$ cat src/rtl/neuronal_pipe_arbiter.sv
// Round-robin arbiter with burst lock sharing one registered pipe stage between NUM_REQ requesters.
// Optional NEURONAL_PIPE_ARB_STATS_EN adds per-requester grant counters and starvation flags.
module neuronal_pipe_arbiter #(
    parameter int unsigned NUM_REQ   = 4,
    parameter int unsigned DATA_W    = 32,
    parameter int unsigned ID_W      = 2,
    parameter int unsigned MAX_BURST = 8,
    parameter int unsigned PIPE_LAT  = 1
) (
    input  logic                      i_clk,
    input  logic                      i_reset,
    input  logic [NUM_REQ-1:0]        i_req_valid,
    input  logic [NUM_REQ-1:0]        i_req_last,
    input  logic [NUM_REQ*DATA_W-1:0] i_req_data,
    output logic [NUM_REQ-1:0]        o_req_ready,
    input  logic                      i_dn_ready,
    output logic [DATA_W-1:0]         o_pipe_in_data,
    input  logic [DATA_W-1:0]         i_pipe_out_data,
    output logic                      o_rsp_valid,
    output logic [ID_W-1:0]           o_rsp_id,
    output logic [DATA_W-1:0]         o_rsp_data,
    output logic                      o_busy
`ifdef NEURONAL_PIPE_ARB_STATS_EN
    ,
    output logic [NUM_REQ*16-1:0]     o_grant_cnt,
    output logic [NUM_REQ-1:0]        o_starve_flag
`endif
);

    typedef enum logic [0:0] {StIdle, StBurst} state_e;

    state_e          r_state, w_state_d;
    logic [ID_W-1:0] r_rr_ptr, w_rr_ptr_d;
    logic [ID_W-1:0] r_owner, w_owner_d;
    logic [7:0]      r_beat_cnt, w_beat_cnt_d;

    logic [PIPE_LAT-1:0] r_tag_vld;
    logic [ID_W-1:0]     r_tag_id [PIPE_LAT];

    logic [2*NUM_REQ-1:0] w_dbl;
    logic [NUM_REQ-1:0]   w_rot;
    logic                 w_found;
    logic [ID_W-1:0]      w_winner;
    logic                 w_accept;
    logic [ID_W-1:0]      w_acc_id;
    logic [DATA_W-1:0]    w_req_data [NUM_REQ];
    int                   w_idx;

    function automatic logic [ID_W-1:0] next_id(input logic [ID_W-1:0] x);
        if (int'(x) == int'(NUM_REQ) - 1) return '0;
        return x + ID_W'(1);
    endfunction

    // Rotate valids so bit 0 is the requester at rr_ptr; first set bit wins.
    always_comb begin
        w_dbl    = {i_req_valid, i_req_valid} >> r_rr_ptr;
        w_rot    = w_dbl[NUM_REQ-1:0];
        w_found  = 1'b0;
        w_winner = '0;
        w_idx    = 0;
        for (int k = 0; k < int'(NUM_REQ); k++) begin
            if (!w_found && w_rot[k]) begin
                w_found = 1'b1;
                w_idx   = int'(r_rr_ptr) + k;
                if (w_idx >= int'(NUM_REQ)) w_idx = w_idx - int'(NUM_REQ);
                w_winner = ID_W'(w_idx);
            end
        end
    end

    always_comb begin
        for (int i = 0; i < int'(NUM_REQ); i++) begin
            w_req_data[i] = i_req_data[i*DATA_W +: DATA_W];
        end
    end

    always_comb begin
        w_state_d    = r_state;
        w_rr_ptr_d   = r_rr_ptr;
        w_owner_d    = r_owner;
        w_beat_cnt_d = r_beat_cnt;
        w_accept     = 1'b0;
        w_acc_id     = '0;
        if (!i_reset && i_dn_ready) begin
            unique case (r_state)
                StIdle: begin
                    if (w_found) begin
                        w_accept = 1'b1;
                        w_acc_id = w_winner;
                        if (i_req_last[w_winner] || MAX_BURST == 1) begin
                            w_rr_ptr_d = next_id(w_winner);
                        end else begin
                            w_state_d    = StBurst;
                            w_owner_d    = w_winner;
                            w_beat_cnt_d = 8'd1;
                        end
                    end
                end
                StBurst: begin
                    if (i_req_valid[r_owner]) begin
                        w_accept = 1'b1;
                        w_acc_id = r_owner;
                        if (i_req_last[r_owner] ||
                            (9'(r_beat_cnt) + 9'd1) == 9'(MAX_BURST)) begin
                            w_state_d    = StIdle;
                            w_rr_ptr_d   = next_id(r_owner);
                            w_beat_cnt_d = '0;
                        end else begin
                            w_beat_cnt_d = r_beat_cnt + 8'd1;
                        end
                    end else begin
                        w_state_d    = StIdle;
                        w_rr_ptr_d   = next_id(r_owner);
                        w_beat_cnt_d = '0;
                    end
                end
                default: w_state_d = StIdle;
            endcase
        end
    end

    always_comb begin
        o_req_ready    = '0;
        o_pipe_in_data = '0;
        if (w_accept) begin
            o_req_ready[w_acc_id] = 1'b1;
            o_pipe_in_data        = w_req_data[w_acc_id];
        end
    end

    always_ff @(posedge i_clk) begin
        if (i_reset) begin
            r_state    <= StIdle;
            r_rr_ptr   <= '0;
            r_owner    <= '0;
            r_beat_cnt <= '0;
        end else begin
            r_state    <= w_state_d;
            r_rr_ptr   <= w_rr_ptr_d;
            r_owner    <= w_owner_d;
            r_beat_cnt <= w_beat_cnt_d;
        end
    end

    // Tag line mirrors the pipe latency so the tail lines up with i_pipe_out_data.
    always_ff @(posedge i_clk) begin
        if (i_reset) begin
            r_tag_vld <= '0;
            for (int i = 0; i < int'(PIPE_LAT); i++) r_tag_id[i] <= '0;
        end else begin
            r_tag_vld[0] <= w_accept;
            r_tag_id[0]  <= w_acc_id;
            for (int i = 1; i < int'(PIPE_LAT); i++) begin
                r_tag_vld[i] <= r_tag_vld[i-1];
                r_tag_id[i]  <= r_tag_id[i-1];
            end
        end
    end

    assign o_rsp_valid = r_tag_vld[PIPE_LAT-1];
    assign o_rsp_id    = r_tag_id[PIPE_LAT-1];
    assign o_rsp_data  = i_pipe_out_data;
    assign o_busy      = (r_state == StBurst) || (|r_tag_vld);

`ifdef NEURONAL_PIPE_ARB_STATS_EN
    localparam int unsigned StarveLimit = NUM_REQ * MAX_BURST;

    logic [15:0]        r_grant_cnt [NUM_REQ];
    logic [15:0]        r_wait_cnt  [NUM_REQ];
    logic [NUM_REQ-1:0] r_starve;

    always_ff @(posedge i_clk) begin
        if (i_reset) begin
            r_starve <= '0;
            for (int i = 0; i < int'(NUM_REQ); i++) begin
                r_grant_cnt[i] <= '0;
                r_wait_cnt[i]  <= '0;
            end
        end else begin
            for (int i = 0; i < int'(NUM_REQ); i++) begin
                if (o_req_ready[i] && r_grant_cnt[i] != 16'hFFFF) begin
                    r_grant_cnt[i] <= r_grant_cnt[i] + 16'd1;
                end
                if (i_req_valid[i] && !o_req_ready[i]) begin
                    if (r_wait_cnt[i] != 16'hFFFF) r_wait_cnt[i] <= r_wait_cnt[i] + 16'd1;
                    if (r_wait_cnt[i] >= 16'(StarveLimit)) r_starve[i] <= 1'b1;
                end else begin
                    r_wait_cnt[i] <= '0;
                end
            end
        end
    end

    always_comb begin
        for (int i = 0; i < int'(NUM_REQ); i++) o_grant_cnt[i*16 +: 16] = r_grant_cnt[i];
    end
    assign o_starve_flag = r_starve;
`endif

endmodule

$ cat config.mk
export PLATFORM = asap7
export DESIGN_NAME = neuronal_pipe_arbiter
export DESIGN_NICKNAME = d
export VERILOG_FILES = /design/src/rtl/neuronal_pipe_arbiter.sv
export SDC_FILE = /design/constraint.sdc
export NUM_CORES = 1
export LEC_CHECK = 0
export ABC_AREA = 1
export BUFFER_PORTS_ARGS = -buffer_cell BUFx2_ASAP7_75t_R
export CAP_MARGIN = 30
export CORE_UTILIZATION = 41
export CORNER = WC
export CTS_CLUSTER_DIAMETER = 25
export CTS_CLUSTER_SIZE = 14
export DETAILED_ROUTE_END_ITERATION = 8
export GPL_TIMING_DRIVEN = 0
export PLACE_DENSITY = 0.77
export SYNTH_ARGS = -nofsm -noshare
export SYNTH_HDL_FRONTEND = slang
export SYNTH_SLANG_ARGS = --single-unit
export TNS_END_PERCENT = 20
$ cat constraint.sdc
# times in ps, capacitances in fF
create_clock -name i_clk -period 530 [get_ports i_clk]
set_input_delay 26.5 -clock i_clk [delete_from_list [all_inputs] [get_ports i_clk]]
set_output_delay 26.5 -clock i_clk [all_outputs]
set_load 5 [all_outputs]
After elaboration in Yosys (flattened, before gate mapping):

Memories as Yosys holds them, arrays and structs flattened.
Cells that the tools add are included.

* shift operators: 1
* multipliers: 0
* bitwise operators: 3
* magnitude comparators: 9
* multiplexer cells: 71
* reduce and logical (&&, ||, !) cells: 15
* eq/ne operators: 7
* divide/modulo/power cells: 0
* add/subtract/negate cells: 11

Operators by type and width (count)
* 2-to-1 mux 32 bit: 3
* binary-select mux 32 bit (select 2 bit): 1
* 2-to-1 mux 2 bit: 21
* 2-to-1 mux 1 bit: 32
* 2-to-1 mux 8 bit: 4
* case mux 8 bit (2 select lines): 1
* greater-or-equal comparator 3 bit, second input constant: 4
* adder 8 x 1 -> 9 bit, second input constant: 1
* equality test 9 x 4 -> 1 bit, second input constant: 1
* < comparator 2 x 3 -> 1 bit, second input constant: 3
* adder 8 x 1 -> 8 bit, second input constant: 1
* case mux 2 bit (2 select lines): 2
* AND reduction 4 bit: 2
* right shift 8 x 2 -> 4 bit: 1
* subtractor 2 x 1 -> 2 bit, second input constant: 4
* adder 2 x 2 -> 3 bit, second input constant: 2
* binary-select mux 1 bit (select 2 bit): 3
* inequality test 2 bit, second input constant: 3
* logical AND 1 bit: 5
* adder 2 x 1 -> 2 bit, second input constant: 2
* equality test 2 x 1 -> 1 bit, second input constant: 2
* zero test 1 bit: 4
* 2-to-1 mux 4 bit: 1
* case mux 1 bit (2 select lines): 2
* 10 further kinds: 12

* memories: 1
* bits in read-only memories: 0
* input port bits: 171
* word-level logic and storage cells: 123
* bits in latches: 0
* register bits after elaboration: 14
* RAM bits: 2
* output and inout port bits: 72

Memories
* r_tag_id: depth 1, bits a word 2, read ports 1, clocked after Yosys merged registers in 0, write ports 1, line 38 `logic [ID_W-1:0] r_tag_id [PIPE_LAT];`

Depth between registers and ports, before layout:

Gate-level depths: netlist of run 1.

* word-level depth: 21
* gate-level depth with buffers: 16
* gate-level depth less buffers: 14

Least setup slack after synthesis of run 1:

No wires, ideal clock.

* path kind: reg-to-output
* start point: register r_rr_ptr[0]
* end point: output port o_pipe_in_data[12]
* path buffers: 3
* data required time: 503.5 ps
* arrival: 591.7 ps
* cell stages (with the launch flop): 17
* slack: -88.2 ps
* cell sequence: DFFHQNx1 -> BUFx6f -> INVx4 -> NAND2x1 -> NAND2x2 -> NOR2x1 -> NAND2x2 -> NOR3x1 -> INVx4 -> NAND2x2 -> AO21x1 -> BUFx4f -> NAND2x2 -> BUFx6f -> AND2x2 -> OAI21x1 -> AOI21x1

* longest elaborated chain between the ends: 19
* elaborated cells between the ends (all ways): 41
* classes of those cells: add/sub: 7; order compare: 4; shift: 1; mux: 22; bitwise: 1; reduce/logical: 6

Ends and longest elaborated chain
* start: declaration: line 33 `logic [ID_W-1:0] r_rr_ptr, w_rr_ptr_d;`
* start signal: assignment: line 139 `r_rr_ptr <= w_rr_ptr_d;`
* branches (longest 18 deep; another with adder 2 x 1 -> 3 bit)
* 2-to-1 mux 32 bit (*): line 125 `if (w_accept) begin`
* end: declaration: line 17 `output logic [DATA_W-1:0] o_pipe_in_data,`

Every way passes the cells marked *. The select of a mux whose other input is x is not followed.

Final worst setup path of run 1:

* start point: register r_rr_ptr[0]
* end point: output port o_pipe_in_data[11]

The elaborated chain is that of the path after synthesis.

==> results of run 1 <==
## kinds of logic after synthesis
kind of cell	share of synthesized area, %
compound gates	42.1
xor+xnor	0.995
simple gates	33.2
flops	9.65
buf+inv	14.0
## layer usage
metal | part of all wire, % | wire length [µm]
M3 | 46 | 701
M6 | 0 | 0
M4 | 12 | 188
M5 | 7.0 | 106
M7 | 0 | 0
M2 | 34 | 512
## layout by cell type, fill, tap and decap left out, types with 2 or more instances in the layout
cell type and count:
AND3x1 34, BUFx4f 3, DFFHQNx1 16, INVx3 2, OA21x2 4, AND4x1 2
BUFx2 234, INVx1 26, AOI211x1 3, OR3x1 5, BUFx4 4, OAI21x1 64
NAND2x1 20, NOR2x1 24, AOI21x1 53, NAND2x2 19, AO21x1 11, AND3x2 2
AOI22x1 32, BUFx3 43, XNOR2x2 2, AND2x2 34, AND2x4 7, BUFx12f 6
OR2x2 2, NOR2x2 5, NAND3x1 7, BUFx6f 12, NOR3x1 2
## critical path, stage by stage (launching register included)
cell and delay [ps]:
DFFHQNx1 83, BUFx6f 43, BUFx12f 33, NOR2x2 20, NOR2x1 26, NAND2x2 26
OAI21x1 24, NAND2x1 32, NAND2x2 24, NAND2x2 19, AO21x1 32, BUFx6f 34
NAND2x2 23, BUFx6f 40, AND2x2 32, OAI21x1 20, AOI21x1 19, BUFx3 40
## report_power, final
part | total (mW) | switching [mW] | leakage, nW | internal (mW)
clock network | 0.0194 | 0.00870 | 6.84 | 0.0106
logic | 0.178 | 0.0995 | 949 | 0.0771
registers | 0.0328 | 0.00159 | 41.7 | 0.0312
total | 0.230 | 0.110 | 997 | 0.119
## what timing repair did
action | CTS | global route
gates cloned | 1 | 0
endpoints found under the setup margin | 46 | 50
endpoints found under the hold margin | 1 | 0
setup buffers | 21 | 5
resized for setup | 67 | 12
pin swaps | 15 | 17
hold buffers | 1 | 0
## state kept, by name (all words and copies together), names as in the netlist
register and flops:
o_rsp_valid 1, r_beat_cnt 8, r_owner 2, r_rr_ptr 2
r_state 1, r_tag_id 2
## worst max path at each step
stage,to,slack [ps],cells past startpoint
2_1_floorplan,o_pipe_in_data[13],-67,16
3_3_place_gp,o_pipe_in_data[25],-125,16
3_5_place_dp,o_pipe_in_data[11],-134,16
4_1_cts,o_pipe_in_data[1],-144,17
5_1_grt,o_pipe_in_data[11],-168,17
6_report,o_pipe_in_data[11],-145,17
## through the flow
step	instances	utilization, %	setup TNS (ps)	power (mW)
after global placement	732	58.5	-4346	0.194
after CTS	758	62.4	-5374	0.228
after global routing	763	63.0	-6515	0.239
after detailed placement	732	58.5	-4768	0.196
after floorplan	444	-	-2103	0.160
final	763	63.0	-5367	0.230
## cell type report
type / count / area (µm²)
multi-input combinational: 336 / 38.1
buffer: 60 / 5.80
sequential: 16 / 4.67
fill: 618 / 42.0
clock buffer: 4 / 0.423
tap: 78 / 2.27
inverter: 31 / 1.75
timing repair buffer: 238 / 18.7
==> impl_metrics.ini, run 1 <==
[drt]
vias_per_cell = 6.50
wl_per_cell_um = 1.98
first_pass_iters = 3
wl_mm = 1.51
drt_iter0_drc = 49
drc = 0
ant_nets = 0
vias = 4961

[critical_path]
required_ps = 503
crit_path_start = r_rr_ptr[0]
reg2reg_setup_slack_ps = -55
crit_path_start_kind = flip-flop
endpoint_kind = primary output
crit_fanout = 10
r2r_cells = 15
r2r-end = r_beat_cnt[7]
worst-setup-path-type = flip-flop to primary output
crit_arrival_ps = 649
reg2reg_from = r_rr_ptr[0]

[synth]
async_reset_ff_share_pct = 0
postSynthCellCount = 444
ys_types = 32
ys_seq_area_share_pct = 9.65
synth_top_cells_by_count = OAI21x1, AOI21x1, BUFx2
syn_area_um2 = 48.3
synth_fp_nets = 615
synth_area_leaders = OAI21x1, AOI21x1, AOI22x1
synth.largest_area_cell = OAI21x1
yosysMostFrequentCell = OAI21x1
synth.avg_cell_area_um2 = 0.109
synth_top_area_share_pct = 15.4
yosysWarnings = 1
synth-seq-cells = 16
synthFlopType = DFFHQNx1

[status]
violations = negative setup slack
outcome = finished with violations

[floorplanning]
dieHeight_um = 12.9
pin_count = 243
core_area_um2 = 114
fp-row-count = 39
start_util_pct = 42.5
die_width_um = 12.9
die_area_um2 = 165

[timing]
fin_crit_ps = 675
fin_crit_sh_pct = 127
final-hold-violation-count = 0
finalSetupViolations = 48
setup_ws_ps = -145
max-slew-margin-rel_pct = 44.0
fin_skew_ps = 3.42
clock.fmax_mhz = 1480
slew_viol_final = 0
rsz0062_at_grt = yes
worstMarginPinSlew_ps = 179
hold_slack_ps = 2.93

[layout]
diodes = 0
syn2layout_area_growth_pct = 48.3
final_cell_area_um2 = 71.7
nets = 857
layout-drive-gt1-share_pct = 56.2

[hold_path]
min_path_type = input port to flip-flop
hold_start = i_dn_ready
holdPathEnd = r_beat_cnt[0]
hold_depth = 4

[placement]
portBuffers = 210
postPlaceCellArea_um2 = 66.5
pre_cts_ws_ps = -134
place_congestion = 0.532
post-dp-hpwl_mm = 1.29

[job]
cap_violations = 0

[global_routing]
use_m3_pct = 21.8
grt_pass1_vias = 4950
use_m4_pct = 3.48
grt_use_m2_pct = 23.1
grt_max_degree = 11
grt_pass1_wl_mm = 2.37
grt_use_total_pct = 10.7
grt_overflow = 0
grt-busiest-layer = M2

[clock_tree]
clk_latency_ps = 72
htreeDepth = 1
cts_root_buf = BUFx4
clkSinkCount = 16
cts_made_buffers = 3
clk_pin_slew_worst_paths_ps = 29
cts_tree = done
cts_buffer_depth = 2

[pwr]
ir_worst_vdd_v = 0.00137
p_per_area_nw_per_um2 = 3210
p_leak_nw = 997
Note: power is estimated with default switching activity, not from simulation.
==> run 2: changes to the inputs <==
--- a/config.mk
+++ b/config.mk
@@ -8,6 +8,7 @@
 export ABC_AREA = 1
 export BUFFER_PORTS_ARGS = -buffer_cell BUFx2_ASAP7_75t_R
 export CAP_MARGIN = 30
+export CORE_ASPECT_RATIO = 1.4
 export CORE_UTILIZATION = 41
 export CORNER = WC
 export CTS_CLUSTER_DIAMETER = 25
==> run 2 against run 1 <==
Net effect:
- the run still ends with negative setup slack unresolved
- first-iteration DRC count is 130% higher
- global-route usage is 0.35 points higher
- clock power is 3% higher
- wire length is 2.4% higher
- utilization is 0.44 points lower
- combinational power is 2% higher
- via count is 0.46% higher
- final area is 1.1% higher
- non-clock buffer count is 5 higher
- count of clock-buffer cells in the layout stayed put
- critical path depth stayed put
==> impl_metrics.ini, run 2 (same netlist as run 1, synthesis figures left out) <==
[status]
outcome = finished with violations
violations = negative setup slack

[layout]
layout-drive-gt1-share_pct = 56.8
final_cells = 784
nets = 862
diodes = 0
final_cell_mix = BUFx2, OAI21x1, AOI21x1, BUFx3, AND2x2
regMostFlops = r_beat_cnt
final_cell_area_um2 = 72.5
final_common_cell = BUFx2
largest_reg_flops = 8
syn2layout_area_growth_pct = 50.0

[pwr]
swShare_pct = 47.6
p_leak_nw = 1010
ir_worst_vdd_v = 0.00107
p_sw_uw = 112
pwr-share-comb_pct = 77.5
p_int_uw = 122
seq_power_share_pct = 14.0
p_per_area_nw_per_um2 = 3230
pwr-share-clk_pct = 8.5

[timing]
slew_viol_final = 0
clock.fmax_mhz = 1450
fin_skew_ps = 3.44
rsz0062_at_grt = yes
worstMarginPinSlew_ps = 176
max-slew-margin-rel_pct = 44.9
fin_crit_ps = 688
tns_ps = -5826
finalSetupViolations = 47
final-hold-violation-count = 0
hold_slack_ps = 0.851
setup_ws_ps = -158
fin_crit_sh_pct = 130

[placement]
postPlaceCellArea_um2 = 67.0
placedCellCount = 748
portBuffers = 210
post-dp-hpwl_mm = 1.32
pre_cts_ws_ps = -132
place_congestion = 0.570

[drt]
vias = 4984
ant_nets = 0
drc = 0
first_pass_iters = 2
wl_m3_um = 749
drt_iter0_drc = 112
wl_m2_um = 459
vias_per_cell = 6.36
wl_per_cell_um = 1.97
wl_m4_um = 222
wl_mm = 1.54

[global_routing]
grt_pass1_vias = 4943
grt_use_total_pct = 11.0
grt_overflow = 0
grt_pass1_wl_mm = 2.41
grt_max_degree = 11

[clock_tree]
cts_made_buffers = 3
clk_pin_slew_worst_paths_ps = 30
cts_hold_buf = 0
cts_root_buf = BUFx4
cts_tree = done
clk_latency_ps = 72
htreeDepth = 1
cts_buffer_depth = 2
clkSinkCount = 16

[critical_path]
required_ps = 503
crit_fanout = 8
worst-setup-path-type = flip-flop to primary output
endpoint_kind = primary output
crit_arrival_ps = 662
crit_path_start_kind = flip-flop

[floorplanning]
core_area_um2 = 116
die_width_um = 11.2
start_util_pct = 41.7
fp-row-count = 47
dieHeight_um = 14.8
pin_count = 243
die_area_um2 = 166

[job]
cap_violations = 0

[hold_path]
min_path_type = input port to flip-flop
## run 2: cell types whose count changed in the layout (fill, tap and decap cells not counted), sizes merged
cell     change
BUF          +5
CKINVDC      -1
INV          +1
## run 2: path summary, 6_finish.rpt
path                      start           endpoint  slack (ps)  cells past startpoint
setup / recovery    r_rr_ptr[0]  o_pipe_in_data[2]        -158                     17
hold / removal          i_reset      r_beat_cnt[1]         0.9                      4
setup reg to reg    r_rr_ptr[0]      r_beat_cnt[3]         -60                     15
hold reg to reg   r_beat_cnt[2]      r_beat_cnt[2]         104                      3
## run 2: repair_timing
action,4_1_cts,5_1_grt
pin swaps,26,17
cloned,3,0
setup endpoints to repair,47,50
setup buffers,21,8
resized for setup,75,6
## run 2: final cells by class
class | instances | area, µm²
plain buffers | 61 | 5.93
fillers | 637 | 43.3
clock buffers | 4 | 0.423
multi-input cells | 336 | 38.0
flip-flops and latches | 16 | 4.67
repair buffers | 242 | 19.1
well taps | 94 | 2.74
inverters | 31 | 1.57
## run 2: per-stage QoR
stage	power [mW]	util [%]
4_1_cts	0.232	62.0
5_1_grt	0.243	62.6
3_3_place_gp	0.194	57.8
3_5_place_dp	0.196	57.8
2_1_floorplan	0.160	-
6_report	0.234	62.6
## run 2: critical path: stages, from the launching register on
cell and delay (ps):
DFFHQNx1 85, BUFx6f 41, BUFx12f 33, NAND2x2 16
NAND2x1 26, NOR2x2 23, NAND2x2 31, NOR3x2 32
INVx4 18, NAND2x2 14, AO21x1 36, BUFx6f 33
NAND2x2 38, BUFx6f 43, AND2x2 33, OAI21x1 15
AOI21x1 22, BUFx3 42
## run 2: metal layers
metal	GRT usage, %	vias to the layer above	share of wire (%)
M7	0	-	0
M6	0	0	0
M5	4.61	0	7.3
M4	3.31	112	14
M3	23.5	356	49
M2	21.9	2527	30
M1	-	1989	-
## run 2: power groups by stage
stage | logic, mW | registers, mW | clock network [mW]
final | 0.182 | 0.0328 | 0.0199
after global routing | 0.189 | 0.0330 | 0.0207
after CTS | 0.179 | 0.0329 | 0.0200
after detailed placement | 0.162 | 0.0339 | 0
after global placement | 0.160 | 0.0338 | 0
after floorplan | 0.126 | 0.0336 | 0
